==> src/rtl/fifo_rd_stream_pkg.sv <==
// Shared definitions for the FIFO read-side drain stage.
//   DATA_WIDTH   default FIFO word width
//   SKID_DEPTH   entries in the output buffer that absorbs the FIFO read latency
//   word_t       one FIFO word at the default width
//   skid_occupancy()  buffer occupancy one cycle ahead, used to throttle reads
package fifo_pkg;

  localparam int DATA_WIDTH = 8;
  localparam int SKID_DEPTH = 2;

  typedef logic [DATA_WIDTH-1:0] word_t;

  // Entries the buffer will hold after this edge: the current entries, plus
  // the word already returning from the FIFO, minus the word leaving now.
  function automatic logic [2:0] skid_occupancy(input logic [1:0] count,
                                                input logic       inflight,
                                                input logic       pop);
    return {1'b0, count} + {2'b00, inflight} - {2'b00, pop};
  endfunction

endpackage

==> src/rtl/fifo_rd_stream_if.sv <==
// Bundle of the FIFO read port and the outgoing valid/ready stream.
//   fifo_empty/fifo_data/fifo_rd_en  FIFO read side (data returns one cycle after a read)
//   out_data/out_valid/out_ready/out_last  downstream stream with packet marker
// The master modport is the drain stage's view; slave is the FIFO plus the sink.
interface fifo_rd_stream_if #(
  parameter int DATA_WIDTH = fifo_pkg::DATA_WIDTH
);

  logic                  fifo_empty;
  logic [DATA_WIDTH-1:0] fifo_data;
  logic                  fifo_rd_en;
  logic [DATA_WIDTH-1:0] out_data;
  logic                  out_valid;
  logic                  out_ready;
  logic                  out_last;

  modport master (
    input  fifo_empty, fifo_data, out_ready,
    output fifo_rd_en, out_data, out_valid, out_last
  );

  modport slave (
    output fifo_empty, fifo_data, out_ready,
    input  fifo_rd_en, out_data, out_valid, out_last
  );

endinterface

==> src/rtl/fifo_rd_stream_skid.sv <==
// Two-entry output buffer that soaks up the FIFO's one-cycle read latency.
//   clk_rd, rst_n  read clock, synchronous active-low reset
//   flush_i        drop all held entries
//   cap_i          cap_data_i is written into the buffer this cycle
//   pop_i          head entry is consumed this cycle
//   head_o         head entry (oldest word)
//   valid_o        buffer holds at least one word
//   count_o        number of held entries, 0..2
module rd_skid_buf #(
  parameter int DATA_WIDTH = fifo_pkg::DATA_WIDTH
) (
  input  logic                  clk_rd,
  input  logic                  rst_n,
  input  logic                  flush_i,
  input  logic                  cap_i,
  input  logic [DATA_WIDTH-1:0] cap_data_i,
  input  logic                  pop_i,
  output logic [DATA_WIDTH-1:0] head_o,
  output logic                  valid_o,
  output logic [1:0]            count_o
);
  import fifo_pkg::*;

  logic [DATA_WIDTH-1:0] ent0_q, ent0_d;   // head
  logic [DATA_WIDTH-1:0] ent1_q, ent1_d;   // tail
  logic [1:0]            count_q, count_d;

  always_comb begin
    ent0_d  = ent0_q;
    ent1_d  = ent1_q;
    count_d = count_q;
    if (flush_i) begin
      count_d = 2'd0;
    end else begin
      unique case ({cap_i, pop_i})
        2'b10: begin
          // Capture lands in the first free slot; the issue throttle
          // guarantees a free slot exists.
          if (count_q == 2'd0) ent0_d = cap_data_i;
          else                 ent1_d = cap_data_i;
          count_d = count_q + 2'd1;
        end
        2'b01: begin
          ent0_d  = ent1_q;
          count_d = count_q - 2'd1;
        end
        2'b11: begin
          // Shift and refill: the tail moves up and the new word goes behind
          // it, or straight to the head when it was the only entry.
          if (count_q == 2'(SKID_DEPTH)) begin
            ent0_d = ent1_q;
            ent1_d = cap_data_i;
          end else begin
            ent0_d = cap_data_i;
          end
        end
        default: ;
      endcase
    end
  end

  always_ff @(posedge clk_rd) begin
    if (!rst_n) begin
      ent0_q  <= '0;
      ent1_q  <= '0;
      count_q <= 2'd0;
    end else begin
      ent0_q  <= ent0_d;
      ent1_q  <= ent1_d;
      count_q <= count_d;
    end
  end

  assign head_o  = ent0_q;
  assign valid_o = (count_q != 2'd0);
  assign count_o = count_q;

endmodule

==> src/rtl/fifo_rd_stream.sv <==
// Read-side drain stage behind the async FIFO. Issues FIFO reads, buffers the
// returning words in a 2-entry skid buffer, and presents them as a
// valid/ready stream framed into PKT_LEN-beat packets.
//   clk_rd   read-domain clock
//   rst_n    synchronous active-low reset
//   flush    clear buffer, in-flight word and framing (pkt_cnt kept)
//   pkt_cnt  completed packets, wraps
//   bus      FIFO read port and output stream (master view)
module fifo_rd_stream #(
  parameter int DATA_WIDTH = fifo_pkg::DATA_WIDTH,
  parameter int PKT_LEN    = 16,
  parameter int CNT_W      = 8
) (
  input  logic              clk_rd,
  input  logic              rst_n,
  input  logic              flush,
  output logic [CNT_W-1:0]  pkt_cnt,
  fifo_rd_stream_if.master  bus
);
  import fifo_pkg::*;

  logic                  pop;
  logic                  issue;
  logic                  cap;
  logic                  last;
  logic                  head_vld;
  logic [DATA_WIDTH-1:0] head_data;
  logic [1:0]            count;
  logic                  inflight_q, inflight_d;
  logic [CNT_W-1:0]      beat_q, beat_d;
  logic [CNT_W-1:0]      pkt_q, pkt_d;

  assign pop  = head_vld && bus.out_ready;
  assign last = head_vld && (beat_q == CNT_W'(PKT_LEN - 1));

  // Read only when the word it returns is guaranteed a slot. Held low during
  // reset so a reset cycle never pulls a word out of the FIFO that would then
  // be thrown away.
  assign bus.fifo_rd_en = rst_n && !bus.fifo_empty && !flush &&
                          (skid_occupancy(count, inflight_q, pop) < 3'(SKID_DEPTH));
  assign issue = bus.fifo_rd_en && !bus.fifo_empty;

  // A word returning during a flush belongs to the discarded stream.
  assign cap        = inflight_q && !flush;
  assign inflight_d = issue;

  always_comb begin
    beat_d = beat_q;
    pkt_d  = pkt_q;
    if (flush) begin
      beat_d = '0;
    end else if (pop) begin
      if (last) begin
        beat_d = '0;
        pkt_d  = pkt_q + CNT_W'(1);
      end else begin
        beat_d = beat_q + CNT_W'(1);
      end
    end
  end

  always_ff @(posedge clk_rd) begin
    if (!rst_n) begin
      inflight_q <= 1'b0;
      beat_q     <= '0;
      pkt_q      <= '0;
    end else begin
      inflight_q <= inflight_d;
      beat_q     <= beat_d;
      pkt_q      <= pkt_d;
    end
  end

  rd_skid_buf #(
    .DATA_WIDTH (DATA_WIDTH)
  ) u_skid (
    .clk_rd     (clk_rd),
    .rst_n      (rst_n),
    .flush_i    (flush),
    .cap_i      (cap),
    .cap_data_i (bus.fifo_data),
    .pop_i      (pop),
    .head_o     (head_data),
    .valid_o    (head_vld),
    .count_o    (count)
  );

  assign bus.out_data  = head_data;
  assign bus.out_valid = head_vld;
  assign bus.out_last  = last;
  assign pkt_cnt       = pkt_q;

endmodule

==> src/flat_wrapper.sv <==
// flat-port wrapper written by rule: the top's interface ports become plain ports
module fifo_rd_stream_flat import fifo_pkg::*;
#(
  parameter int DATA_WIDTH = fifo_pkg::DATA_WIDTH,
  parameter int PKT_LEN    = 16,
  parameter int CNT_W      = 8
)
  (clk_rd, rst_n, flush, pkt_cnt, bus_fifo_empty, bus_fifo_data, bus_out_ready, bus_fifo_rd_en, bus_out_data, bus_out_valid, bus_out_last);
  fifo_rd_stream_if #(.DATA_WIDTH(DATA_WIDTH)) bus_i ();
  input  logic clk_rd;
  input  logic rst_n;
  input  logic flush;
  output logic [CNT_W-1:0] pkt_cnt;
  input wire logic [$bits(bus_i.fifo_empty)-1:0] bus_fifo_empty;
  input wire logic [$bits(bus_i.fifo_data)-1:0] bus_fifo_data;
  input wire logic [$bits(bus_i.out_ready)-1:0] bus_out_ready;
  output wire logic [$bits(bus_i.fifo_rd_en)-1:0] bus_fifo_rd_en;
  output wire logic [$bits(bus_i.out_data)-1:0] bus_out_data;
  output wire logic [$bits(bus_i.out_valid)-1:0] bus_out_valid;
  output wire logic [$bits(bus_i.out_last)-1:0] bus_out_last;
  assign bus_i.fifo_empty = bus_fifo_empty;
  assign bus_i.fifo_data = bus_fifo_data;
  assign bus_i.out_ready = bus_out_ready;
  assign bus_fifo_rd_en = bus_i.fifo_rd_en;
  assign bus_out_data = bus_i.out_data;
  assign bus_out_valid = bus_i.out_valid;
  assign bus_out_last = bus_i.out_last;
  fifo_rd_stream #(.DATA_WIDTH(DATA_WIDTH), .PKT_LEN(PKT_LEN), .CNT_W(CNT_W)) u_core (.clk_rd(clk_rd), .rst_n(rst_n), .flush(flush), .pkt_cnt(pkt_cnt), .bus(bus_i));
endmodule
==> config.mk <==
export PLATFORM = ihp-sg13g2
export DESIGN_NAME = fifo_rd_stream_flat
export DESIGN_NICKNAME = d
export VERILOG_FILES = /design/src/rtl/fifo_rd_stream_pkg.sv /design/src/rtl/fifo_rd_stream_if.sv /design/src/rtl/fifo_rd_stream_skid.sv /design/src/rtl/fifo_rd_stream.sv /design/src/flat_wrapper.sv
export SDC_FILE = /design/constraint.sdc
export NUM_CORES = 1
export LEC_CHECK = 0
export BUFFER_PORTS_ARGS = -buffer_cell sg13g2_buf_4
export CAP_MARGIN = 20
export CORE_MARGIN = 20
export CORE_UTILIZATION = 50
export CTS_CLUSTER_DIAMETER = 50
export DETAILED_ROUTE_END_ITERATION = 8
export GPL_TIMING_DRIVEN = 0
export PLACE_DENSITY = 0.8
export SLEW_MARGIN = 20
export SYNTH_ARGS = -nofsm -noshare
export SYNTH_HDL_FRONTEND = slang
export SYNTH_SLANG_ARGS = --single-unit
==> constraint.sdc <==
create_clock -name clk_rd -period 1.7 [get_ports clk_rd]
set_clock_uncertainty 0.1 [all_clocks]
set_input_delay 0.34 -clock clk_rd [delete_from_list [all_inputs] [get_ports clk_rd]]
set_output_delay 0.34 -clock clk_rd [all_outputs]
set_load 0.01 [all_outputs]
==> results.cfg, run 1 <==
[critical_path]
path_delay_family = buffers and inverters
end_kind = output pin
slowest_stage = buf_1
worstSetupPathType = input port to output pin
critPathArrivalTime_ps = 1120
cp_slowest_stage_delay_ps = 160
cp.buffers_inverters = 4
crit_path_start_kind = input port
cp_cell_sequence = buf_1 -> nand2b_1 -> buf_1 -> buf_1 -> nor3_1 -> buf_4
cp.depth = 6
required_ps = 1260
rr_worst_depth = 6
cp_max_fo = 8
cp_common_cell = buf_1

[grt]
use_metal2_pct = 13.9
grt.total_usage_pct = 5.42
antenna_found_initial = 0
first_global_vias = 1368
grt_pass1_wl_um = 8180
top_usage_layer = Metal2
use_metal4_pct = 0
gr-usage-metal3_pct = 8.45
grt_max_degree = 9
grt-ovfl-total = 0

[clocking]
cts-root-buf = buf_4
clockBufferDepth = 2
post-cts-setup-buffers = 0
clk_latency_ps = 230
hold_buffers = 0
cts.reportedPaths.clkPinSlew_ps = 40
clock_sinks = 35
cts_tree = done
cts.repair.resized = 0
cts_buffers = 9
h-tree-depth = 3

[sta]
rsz0062_at_grt = false
slew_viol_final = 0
worst_slack_ps = 141
fmax_ghz = 0.641
tightestPinTransition_ps = 251
final-hold-violation-count = 0
slew_headroom_pct = 90.0
fin_crit_ps = 1560
setup_viol = 0
fin_tns_setup_ps = 0
drv_fanout = 0
fin_crit_sh_pct = 91.7

[drt]
route.metal4.wl_um = 9
wl_metal3_um = 2230
wl_per_cell_um = 19.8
drt_wl_total_um = 5020
drt_iter0_drc = 47
firstDrtPassIters = 4
drc_errors = 0
wl_metal2_um = 2780
drtAntennaViolNets = 0
viasPerCell = 4.89
num_vias = 1238

[final_layout]
fin_area_um2 = 4030
drive_gt1_share_pct = 17.4
multiInputGateArea_um2 = 1360
n_fill_cell = 297
fin_nets = 263
seq_area_um2 = 1710
final_util_pct = 67.3
antennaDiodeCount = 0
syn_to_final_growth_pct = 27.8

[yosys]
post-synth-top-area-cell = dfrbpq_1
synth_common_cells = dfrbpq_1 (35), nor2_1 (20), and2_1 (19), mux2_1 (16), xnor2_1 (12)
netlist_area_um2 = 3150
synthTopCellsByArea = dfrbpq_1 (54%), mux2_1 (9.2%), xnor2_1 (5.5%), and2_1 (5.5%), nor2_1 (4.6%)
synth_area_per_cell_um2 = 18.5
synth_flop_cell = dfrbpq_1
ys_seq_elements = 35
ys_seq_area_share_pct = 54.4
ys_warn_count = 1
synth.most_common_cell = dfrbpq_1
syn_inst = 170
synth_top_area_share_pct = 54.4
synthDistinctLibCells = 22

[power]
powerDensity_nw_per_um2 = 396
peakVddDrop_mv = 4.94
p_leak_nw = 144
finalPower_mw = 1.60

[placement]
place_area_um2 = 3870
io_buffers = 30
hpwl_um = 3990
dp_slack_ps = 133
gp_congestion = 0.485

[run_status]
status = complete, no violations

[run]
maxCapViolCount = 0

[hold_path]
hold_path_class = input port to flop
hold_path_depth = 2

[die]
num_rows = 20
ios = 32
nWellTaps = 0
die_h_um = 119
die-area_um2 = 14300
fp.dieW_um = 119
start_util_pct = 52.7
coreArea_um2 = 5990
-- worst paths after layout --
kind	from	endpoint	slack, ps
setup reg to reg	u_core.beat_q[4]	u_core.pkt_cnt[6]	320
setup / recovery	rst_n	bus_fifo_rd_en	140
hold / removal	bus_fifo_empty	u_core.inflight_q	140
hold reg to reg	u_core.beat_q[2]	u_core.beat_q[2]	240
-- sequential cells by signal, indices dropped and copies added (netlist names) --
name                   flops
u_core.beat_q              8
u_core.inflight_q          1
u_core.u_skid.count_o      2
u_core.u_skid.ent1_q       8
u_core.u_skid.head_o       8
u_core.pkt_cnt             8
-- per-layer routing --
metal	vias up	share of wire, %
Metal1	724	-
Metal2	510	55
Metal3	4	44
Metal4	0	0.18
Metal5	-	0
-- power by group --
group | switching (mW) | internal (mW)
registers | 0.00416 | 1.12
clock network | 0.196 | 0.202
logic | 0.0363 | 0.0354
total | 0.236 | 1.36
-- final cells by class --
type | instances | share of cell area, %
Timing Repair Buffer | 35 | 11.7
Buffer | 7 | 1.35
Sequential cell | 35 | 42.5
Multi-Input combinational cell | 124 | 33.8
Clock inverter | 5 | 0.675
Clock buffer | 9 | 3.24
Inverter | 3 | 0.405
Tie cell | 35 | 6.30
-- logic make-up (layout without fill, tap and decap cells) --
logic type | count (synthesis) | after routing | synth area share [%]
buffers and inverters | 10 | 59 | 2.24
xor gates and xnor gates | 18 | 18 | 8.29
AOI/OAI and AO/OA | 14 | 14 | 4.37
muxes | 16 | 16 | 9.21
and+or+nand+nor | 76 | 76 | 21.3
other | 1 | 35 | 0.230
DFF | 35 | 35 | 54.4
-- cell usage in the layout (no fill, tap or decap) --
cell / synthesis / routed
nor3_1: 3 / 3
tiehi: 1 / 35
inv_1: 3 / 8
xor2_1: 6 / 6
nor3_2: 1 / 1
and4_1: 1 / 1
and2_1: 19 / 19
o21ai_1: 10 / 10
nor2_1: 20 / 20
nand2_1: 6 / 6
or4_1: 1 / 1
dfrbpq_1: 35 / 35
nand2b_1: 1 / 1
nand4_1: 6 / 6
xnor2_1: 12 / 12
buf_2: 2 / 2
buf_1: 5 / 10
nand3_1: 7 / 7
nor2b_1: 11 / 11
mux2_1: 16 / 16
buf_4: 0 / 39
a21oi_1: 2 / 2
a21oi_2: 2 / 2
-- through the flow --
stage | instances | hold slack (ps)
after floorplan | 204 | 208
after global placement | 234 | 223
after detailed placement | 239 | 228
after CTS | 253 | 134
after global routing | 253 | 117
final | 253 | 140
No activity file was read; power rests on OpenSTA's default activity.
==> inputs of run 2 (changes only) <==
--- a/config.mk
+++ b/config.mk
@@ -6,14 +6,15 @@
 export NUM_CORES = 1
 export LEC_CHECK = 0
 export BUFFER_PORTS_ARGS = -buffer_cell sg13g2_buf_4
-export CAP_MARGIN = 20
+export CAP_MARGIN = 25
 export CORE_MARGIN = 20
 export CORE_UTILIZATION = 50
 export CTS_CLUSTER_DIAMETER = 50
 export DETAILED_ROUTE_END_ITERATION = 8
 export GPL_TIMING_DRIVEN = 0
-export PLACE_DENSITY = 0.8
+export PLACE_DENSITY = 0.79
 export SLEW_MARGIN = 20
 export SYNTH_ARGS = -nofsm -noshare
 export SYNTH_HDL_FRONTEND = slang
+export SYNTH_HIERARCHICAL = 1
 export SYNTH_SLANG_ARGS = --single-unit
==> results.cfg, run 2 <==
[placement]
place_area_um2 = 4190
io_buffers = 31
hpwl_um = 4280
gp_congestion = 0.503
placed_cells = 272

[critical_path]
critPathArrivalTime_ps = 1180
required_ps = 1260
end_kind = output pin
crit_path_start_kind = input port
cp_slowest_stage_delay_ps = 160
timing.rr.start = u_core/u_skid/count_o[0]
rr_endpoint = u_core/u_skid/head_o[1]
worstSetupPathType = input port to output pin
regToRegSetupSlack_ps = 140
cp_common_cell = buf_1
cp_cell_sequence = buf_4 -> buf_1 -> nand2b_1 -> buf_1 -> buf_1 -> nor4_2 -> buf_4
rr_worst_depth = 13
slowest_stage = buf_1
cp_max_fo = 8

[grt]
grt.total_usage_pct = 5.43
grt-ovfl-total = 0
grt_pass1_wl_um = 9310
antenna_found_initial = 0
grt_max_degree = 9
first_global_vias = 1544

[power]
p_comb_share_pct = 5.1
internal_power_mw = 1.36
powerDensity_nw_per_um2 = 364
swShare_pct = 15.4
p_leak_nw = 157
peakVddDrop_mv = 2.64
p_sw_uw = 249
p_clk_share_pct = 25.2
seqPwrFrac_pct = 69.7

[hold_path]
hp-start = bus_fifo_empty
hold_path_depth = 2
hold_path_class = input port to flop
whs_endpoint = u_core/inflight_q

[yosys]
synthDistinctLibCells = 27
netlist_area_um2 = 3420
synth_top_area_share_pct = 50.2
ys_seq_elements = 35
synth_common_cells = dfrbpq_1 (35), and2_1 (22), nor2_1 (19), mux2_1 (15), o21ai_1 (12)
synth.most_common_cell = dfrbpq_1
synth_flop_cell = dfrbpq_1
syn_inst = 197
synth_area_per_cell_um2 = 17.4
ys_warn_count = 5
post-synth-top-area-cell = dfrbpq_1
ys_seq_area_share_pct = 50.2
synthTopCellsByArea = dfrbpq_1 (50%), mux2_1 (8.0%), and2_1 (5.8%), nor2_1 (4.0%), o21ai_1 (3.2%)

[clocking]
cts_tree = done
cts-root-buf = buf_4
cts.reportedPaths.clkPinSlew_ps = 40
clock_sinks = 35
clockBufferDepth = 2
cts_buffers = 9
clk_latency_ps = 220
h-tree-depth = 3

[die]
coreArea_um2 = 6520
start_util_pct = 52.5
nWellTaps = 0
num_rows = 21
ios = 32
die-area_um2 = 15100
die_h_um = 123
fp.dieW_um = 123

[sta]
slew_headroom_pct = 88.0
fin_crit_sh_pct = 95.0
final-hold-violation-count = 0
fin_crit_ps = 1620
setup_viol = 0
tightestPinTransition_ps = 301
worst_hold_slack_ps = 153
drv_fanout = 0
fmax_ghz = 0.619
slew_viol_final = 0

[final_layout]
n_fill_cell = 330
final_cells = 290
drive_gt1_share_pct = 20.0
fin_nets = 300
fin_area_um2 = 4420
syn_to_final_growth_pct = 29.4
antennaDiodeCount = 0
layout_commonest_cell = buf_4
layout_common_cells = buf_4 (45), tiehi (35), dfrbpq_1 (33)

[drt]
drt_iter0_drc = 52
num_vias = 1514
drt_wl_total_um = 5840
wl_per_cell_um = 20.2
drtAntennaViolNets = 0
viasPerCell = 5.22
drc_errors = 0
firstDrtPassIters = 4

[run]
maxCapViolCount = 0

[run_status]
status = complete, no violations
-- run 2: cell count changes in the layout (fill, tap and decap cells not counted), sizes merged, moves of 3 or more --
cell / previous run / this run
a21oi: 4 / 10
a22oi: 0 / 9
and2: 19 / 22
buf: 51 / 65
inv: 8 / 14
nand2b: 1 / 6
nand3: 7 / 3
nand4: 6 / 3
nor2b: 11 / 5
nor3: 4 / 10
nor4: 0 / 5
xnor2: 12 / 7
-- run 2: power groups by stage --
| stage | clock [mW] | combinational, mW | sequential (mW) |
|---|---|---|---|
| floorplan | 0 | 0.0385 | 1.14 |
| global placement | 0 | 0.0734 | 1.14 |
| detailed placement | 0 | 0.0775 | 1.14 |
| CTS | 0.417 | 0.0799 | 1.12 |
| global route | 0.448 | 0.0899 | 1.12 |
| finish | 0.406 | 0.0818 | 1.12 |
-- run 2: per-stage QoR --
| step | util (%) | power (mW) | TNS (ps) | worst slack, ps |
|---|---|---|---|---|
| after floorplan | - | 1.18 | 0 | 304 |
| after global placement | 63.0 | 1.21 | 0 | 108 |
| after detailed placement | 64.3 | 1.21 | -873 | -160 |
| after CTS | 67.3 | 1.62 | 0 | 9.20 |
| after global routing | 67.9 | 1.66 | -8.79 | -8.79 |
| final | 67.9 | 1.61 | 0 | 84.4 |
-- run 2: logic make-up (layout without fill, tap and decap cells) --
| family | count (synthesis) | count (layout) | share of synthesized area (%) |
|---|---|---|---|
| AO/OA/AOI/OAI | 31 | 31 | 9.01 |
| XOR/XNOR | 11 | 11 | 4.67 |
| buffers and inverters | 19 | 79 | 5.52 |
| flip-flops | 35 | 35 | 50.2 |
| multiplexers | 15 | 15 | 7.96 |
| other | 2 | 35 | 0.425 |
| AND/OR/NAND/NOR | 84 | 84 | 22.2 |
-- run 2: final cells by class --
type,count,area [um2],share of cell area [%]
buffer,10,140,3.16
multi-input combinational,141,1520,34.3
timing repair buffer,46,588,13.3
clock inverter,5,27.2,0.616
tie,35,254,5.74
inverter,9,49.0,1.11
clock buffer,9,131,2.95
sequential,35,1720,38.9
-- run 2: worst max path at each step --
stage                             startpoint                        to  slack [ps]  cells past startpoint
detailed placement  u_core/u_skid/count_o[0]   u_core/u_skid/head_o[1]        -160                     13
global route                           rst_n            bus_fifo_rd_en          -9                      7
floorplan           u_core/u_skid/count_o[0]   u_core/u_skid/ent1_q[0]         300                      8
CTS                 u_core/u_skid/count_o[0]            bus_fifo_rd_en           9                      8
global placement    u_core/u_skid/count_o[0]  u_core/u_skid/count_o[1]         110                      7
finish                                 rst_n            bus_fifo_rd_en          80                      7
-- run 2: repair_timing --
item | CTS | global route
resized for setup | 7 | 5
setup endpoints to repair | 14 | 7
hold buffers | 0 | 0
setup buffers | 2 | 2
pin swaps | 1 | 2
-- run 2: metal layers --
| metal | vias up | wire [um] | GRT usage [%] |
|---|---|---|---|
| Metal1 | 844 | - | - |
| Metal2 | 642 | 3410 | 14.6 |
| Metal3 | 26 | 2330 | 7.97 |
| Metal4 | 2 | 99 | 0 |
| Metal5 | - | 6 | 0 |
-- run 2: worst max-delay path, delay by kind of cell --
| kind | cells | cell delay (ps) |
|---|---|---|
| simple gates | 2 | 220 |
| buf+inv | 5 | 600 |
==> inputs of run 3 (changes only) <==
--- a/config.mk
+++ b/config.mk
@@ -7,12 +7,15 @@
 export LEC_CHECK = 0
 export BUFFER_PORTS_ARGS = -buffer_cell sg13g2_buf_4
 export CAP_MARGIN = 25
+export CELL_PAD_IN_SITES_DETAIL_PLACEMENT = 1
+export CELL_PAD_IN_SITES_GLOBAL_PLACEMENT = 1
 export CORE_MARGIN = 20
-export CORE_UTILIZATION = 50
+export CORE_UTILIZATION = 45
 export CTS_CLUSTER_DIAMETER = 50
 export DETAILED_ROUTE_END_ITERATION = 8
 export GPL_TIMING_DRIVEN = 0
-export PLACE_DENSITY = 0.79
+export MAX_ROUTING_LAYER = Metal4
+export PLACE_DENSITY = 0.86
 export SLEW_MARGIN = 20
 export SYNTH_ARGS = -nofsm -noshare
 export SYNTH_HDL_FRONTEND = slang
==> constraint.sdc (replaced) <==
create_clock -name clk_rd -period 1.6 [get_ports clk_rd]
set_clock_uncertainty 0.1 [all_clocks]
set_input_delay 0.32 -clock clk_rd [delete_from_list [all_inputs] [get_ports clk_rd]]
set_output_delay 0.32 -clock clk_rd [all_outputs]
set_load 0.01 [all_outputs]
==> results.cfg, run 3 (synthesized netlist as in run 2, its figures left out) <==
[clocking]
cts_tree = done
hold_buffers = 0
h-tree-depth = 3
cts_buffers = 9
cts-root-buf = buf_4
clk_latency_ps = 230
cts.reportedPaths.clkPinSlew_ps = 40
clockBufferDepth = 2
clock_sinks = 35

[die]
fp.dieW_um = 127
nWellTaps = 0
coreArea_um2 = 7220
die-area_um2 = 16200
die_h_um = 127
start_util_pct = 47.3
ios = 32
num_rows = 22

[placement]
hpwl_um = 5080
place_area_um2 = 4190
gp_congestion = 0.603
placed_cells = 272
io_buffers = 31

[final_layout]
fin_nets = 309
n_fill_cell = 476
antennaDiodeCount = 0
fin_area_um2 = 4540
syn_to_final_growth_pct = 32.9
layout_commonest_cell = buf_4
final_cells = 299
layout_common_cells = buf_4 (45), tiehi (35), dfrbpq_1 (33)
drive_gt1_share_pct = 22.4

[sta]
tightestPinTransition_ps = 226
fin_tns_setup_ps = -18.3
worst_hold_slack_ps = 131
slew_viol_final = 0
fmax_ghz = 0.618
final-hold-violation-count = 0
worst_slack_ps = -18.3
slew_headroom_pct = 91.0
fin_crit_sh_pct = 101
fin_crit_ps = 1620
rsz0062_at_grt = true
drv_fanout = 0
setup_viol = 1

[grt]
grt.total_usage_pct = 8.84
antenna_found_initial = 0
grt_max_degree = 9
grt_pass1_wl_um = 11100
first_global_vias = 1723
grt-ovfl-total = 0

[drt]
firstDrtPassIters = 4
wl_metal3_um = 2850
wl_metal2_um = 4540
drtAntennaViolNets = 0
num_vias = 1667
viasPerCell = 5.58
drt_wl_total_um = 7490
dr.max_layer_used = Metal4
drc_errors = 0
wl_per_cell_um = 25.1
drt_iter0_drc = 76
route.metal4.wl_um = 99

[critical_path]
critPathArrivalTime_ps = 1200
crit_path_start_kind = flop
end_kind = output pin
worstSetupPathType = flop to output pin
cp_max_fo = 6
required_ps = 1180

[power]
peakVddDrop_mv = 2.42
powerDensity_nw_per_um2 = 381
p_leak_nw = 165

[run]
maxCapViolCount = 0

[run_status]
status = finished with violations
violations = negative setup slack

[hold_path]
hold_path_class = input port to flop
==> run 3: cell types whose count changed in the layout (fill, tap and decap cells not counted), moves of 2 or more <==
cell | before | now
nor2b_2 | 0 | 2
nor2b_1 | 5 | 3
buf_2 | 3 | 5
buf_1 | 15 | 21
nor3_2 | 0 | 3
nor3_1 | 10 | 7
==> run 3: layer usage <==
metal | GRT usage (%) | vias up
Metal4 | 0 | 0
Metal3 | 8.69 | 23
Metal2 | 17.9 | 779
Metal1 | - | 865
Metal5 | - | -
==> run 3: where the power goes <==
part / switching (mW) / internal [mW]
registers: 0.00346 / 1.19
clock network: 0.225 / 0.215
logic: 0.0510 / 0.0434
total: 0.279 / 1.45
==> run 3: worst paths after layout <==
| check | from | endpoint | slack, ps | depth (start not counted) |
|---|---|---|---|---|
| max reg2reg | u_core/u_skid/count_o[0] | u_core/pkt_cnt[2] | 80 | 10 |
| min | bus_fifo_empty | u_core/inflight_q | 130 | 2 |
| max | u_core/u_skid/count_o[0] | bus_fifo_rd_en | -20 | 8 |
| min reg2reg | u_core/beat_q[6] | u_core/beat_q[6] | 220 | 2 |
==> run 3: cell type report <==
| class | count | area (um2) | area share, % |
|---|---|---|---|
| plain buffers | 10 | 142 | 3.12 |
| clock buffers | 9 | 131 | 2.88 |
| clock inverters | 5 | 27.2 | 0.599 |
| inverters | 9 | 49.0 | 1.08 |
| multi-input cells | 141 | 1550 | 34.1 |
| flip-flops and latches | 35 | 1720 | 37.8 |
| tie cells | 35 | 254 | 5.59 |
| repair buffers | 55 | 671 | 14.8 |
==> run 3: stage by stage <==
| stage | util [%] | power (mW) | setup WS (ps) |
|---|---|---|---|
| after floorplan | - | 1.25 | 204 |
| after global placement | 56.9 | 1.29 | -76.3 |
| after detailed placement | 58.0 | 1.29 | -205 |
| after CTS | 61.5 | 1.73 | -8.19 |
| after global routing | 62.9 | 1.79 | -124 |
| final | 62.9 | 1.73 | -18.3 |
==> run 3: worst max-delay path: stages, from the launching register on <==
cell      delay (ps)
dfrbpq_2         200
buf_8             70
or2_2            100
nand2_2           80
buf_8            100
o21ai_1           90
nand2b_1         100
nor4_2           100
buf_4            130
==> run 3: repair_timing <==
item	4_1_cts	5_1_grt
gates resized for setup	9	12
setup endpoints to repair	27	17
setup buffers	6	7
pin swaps	3	5
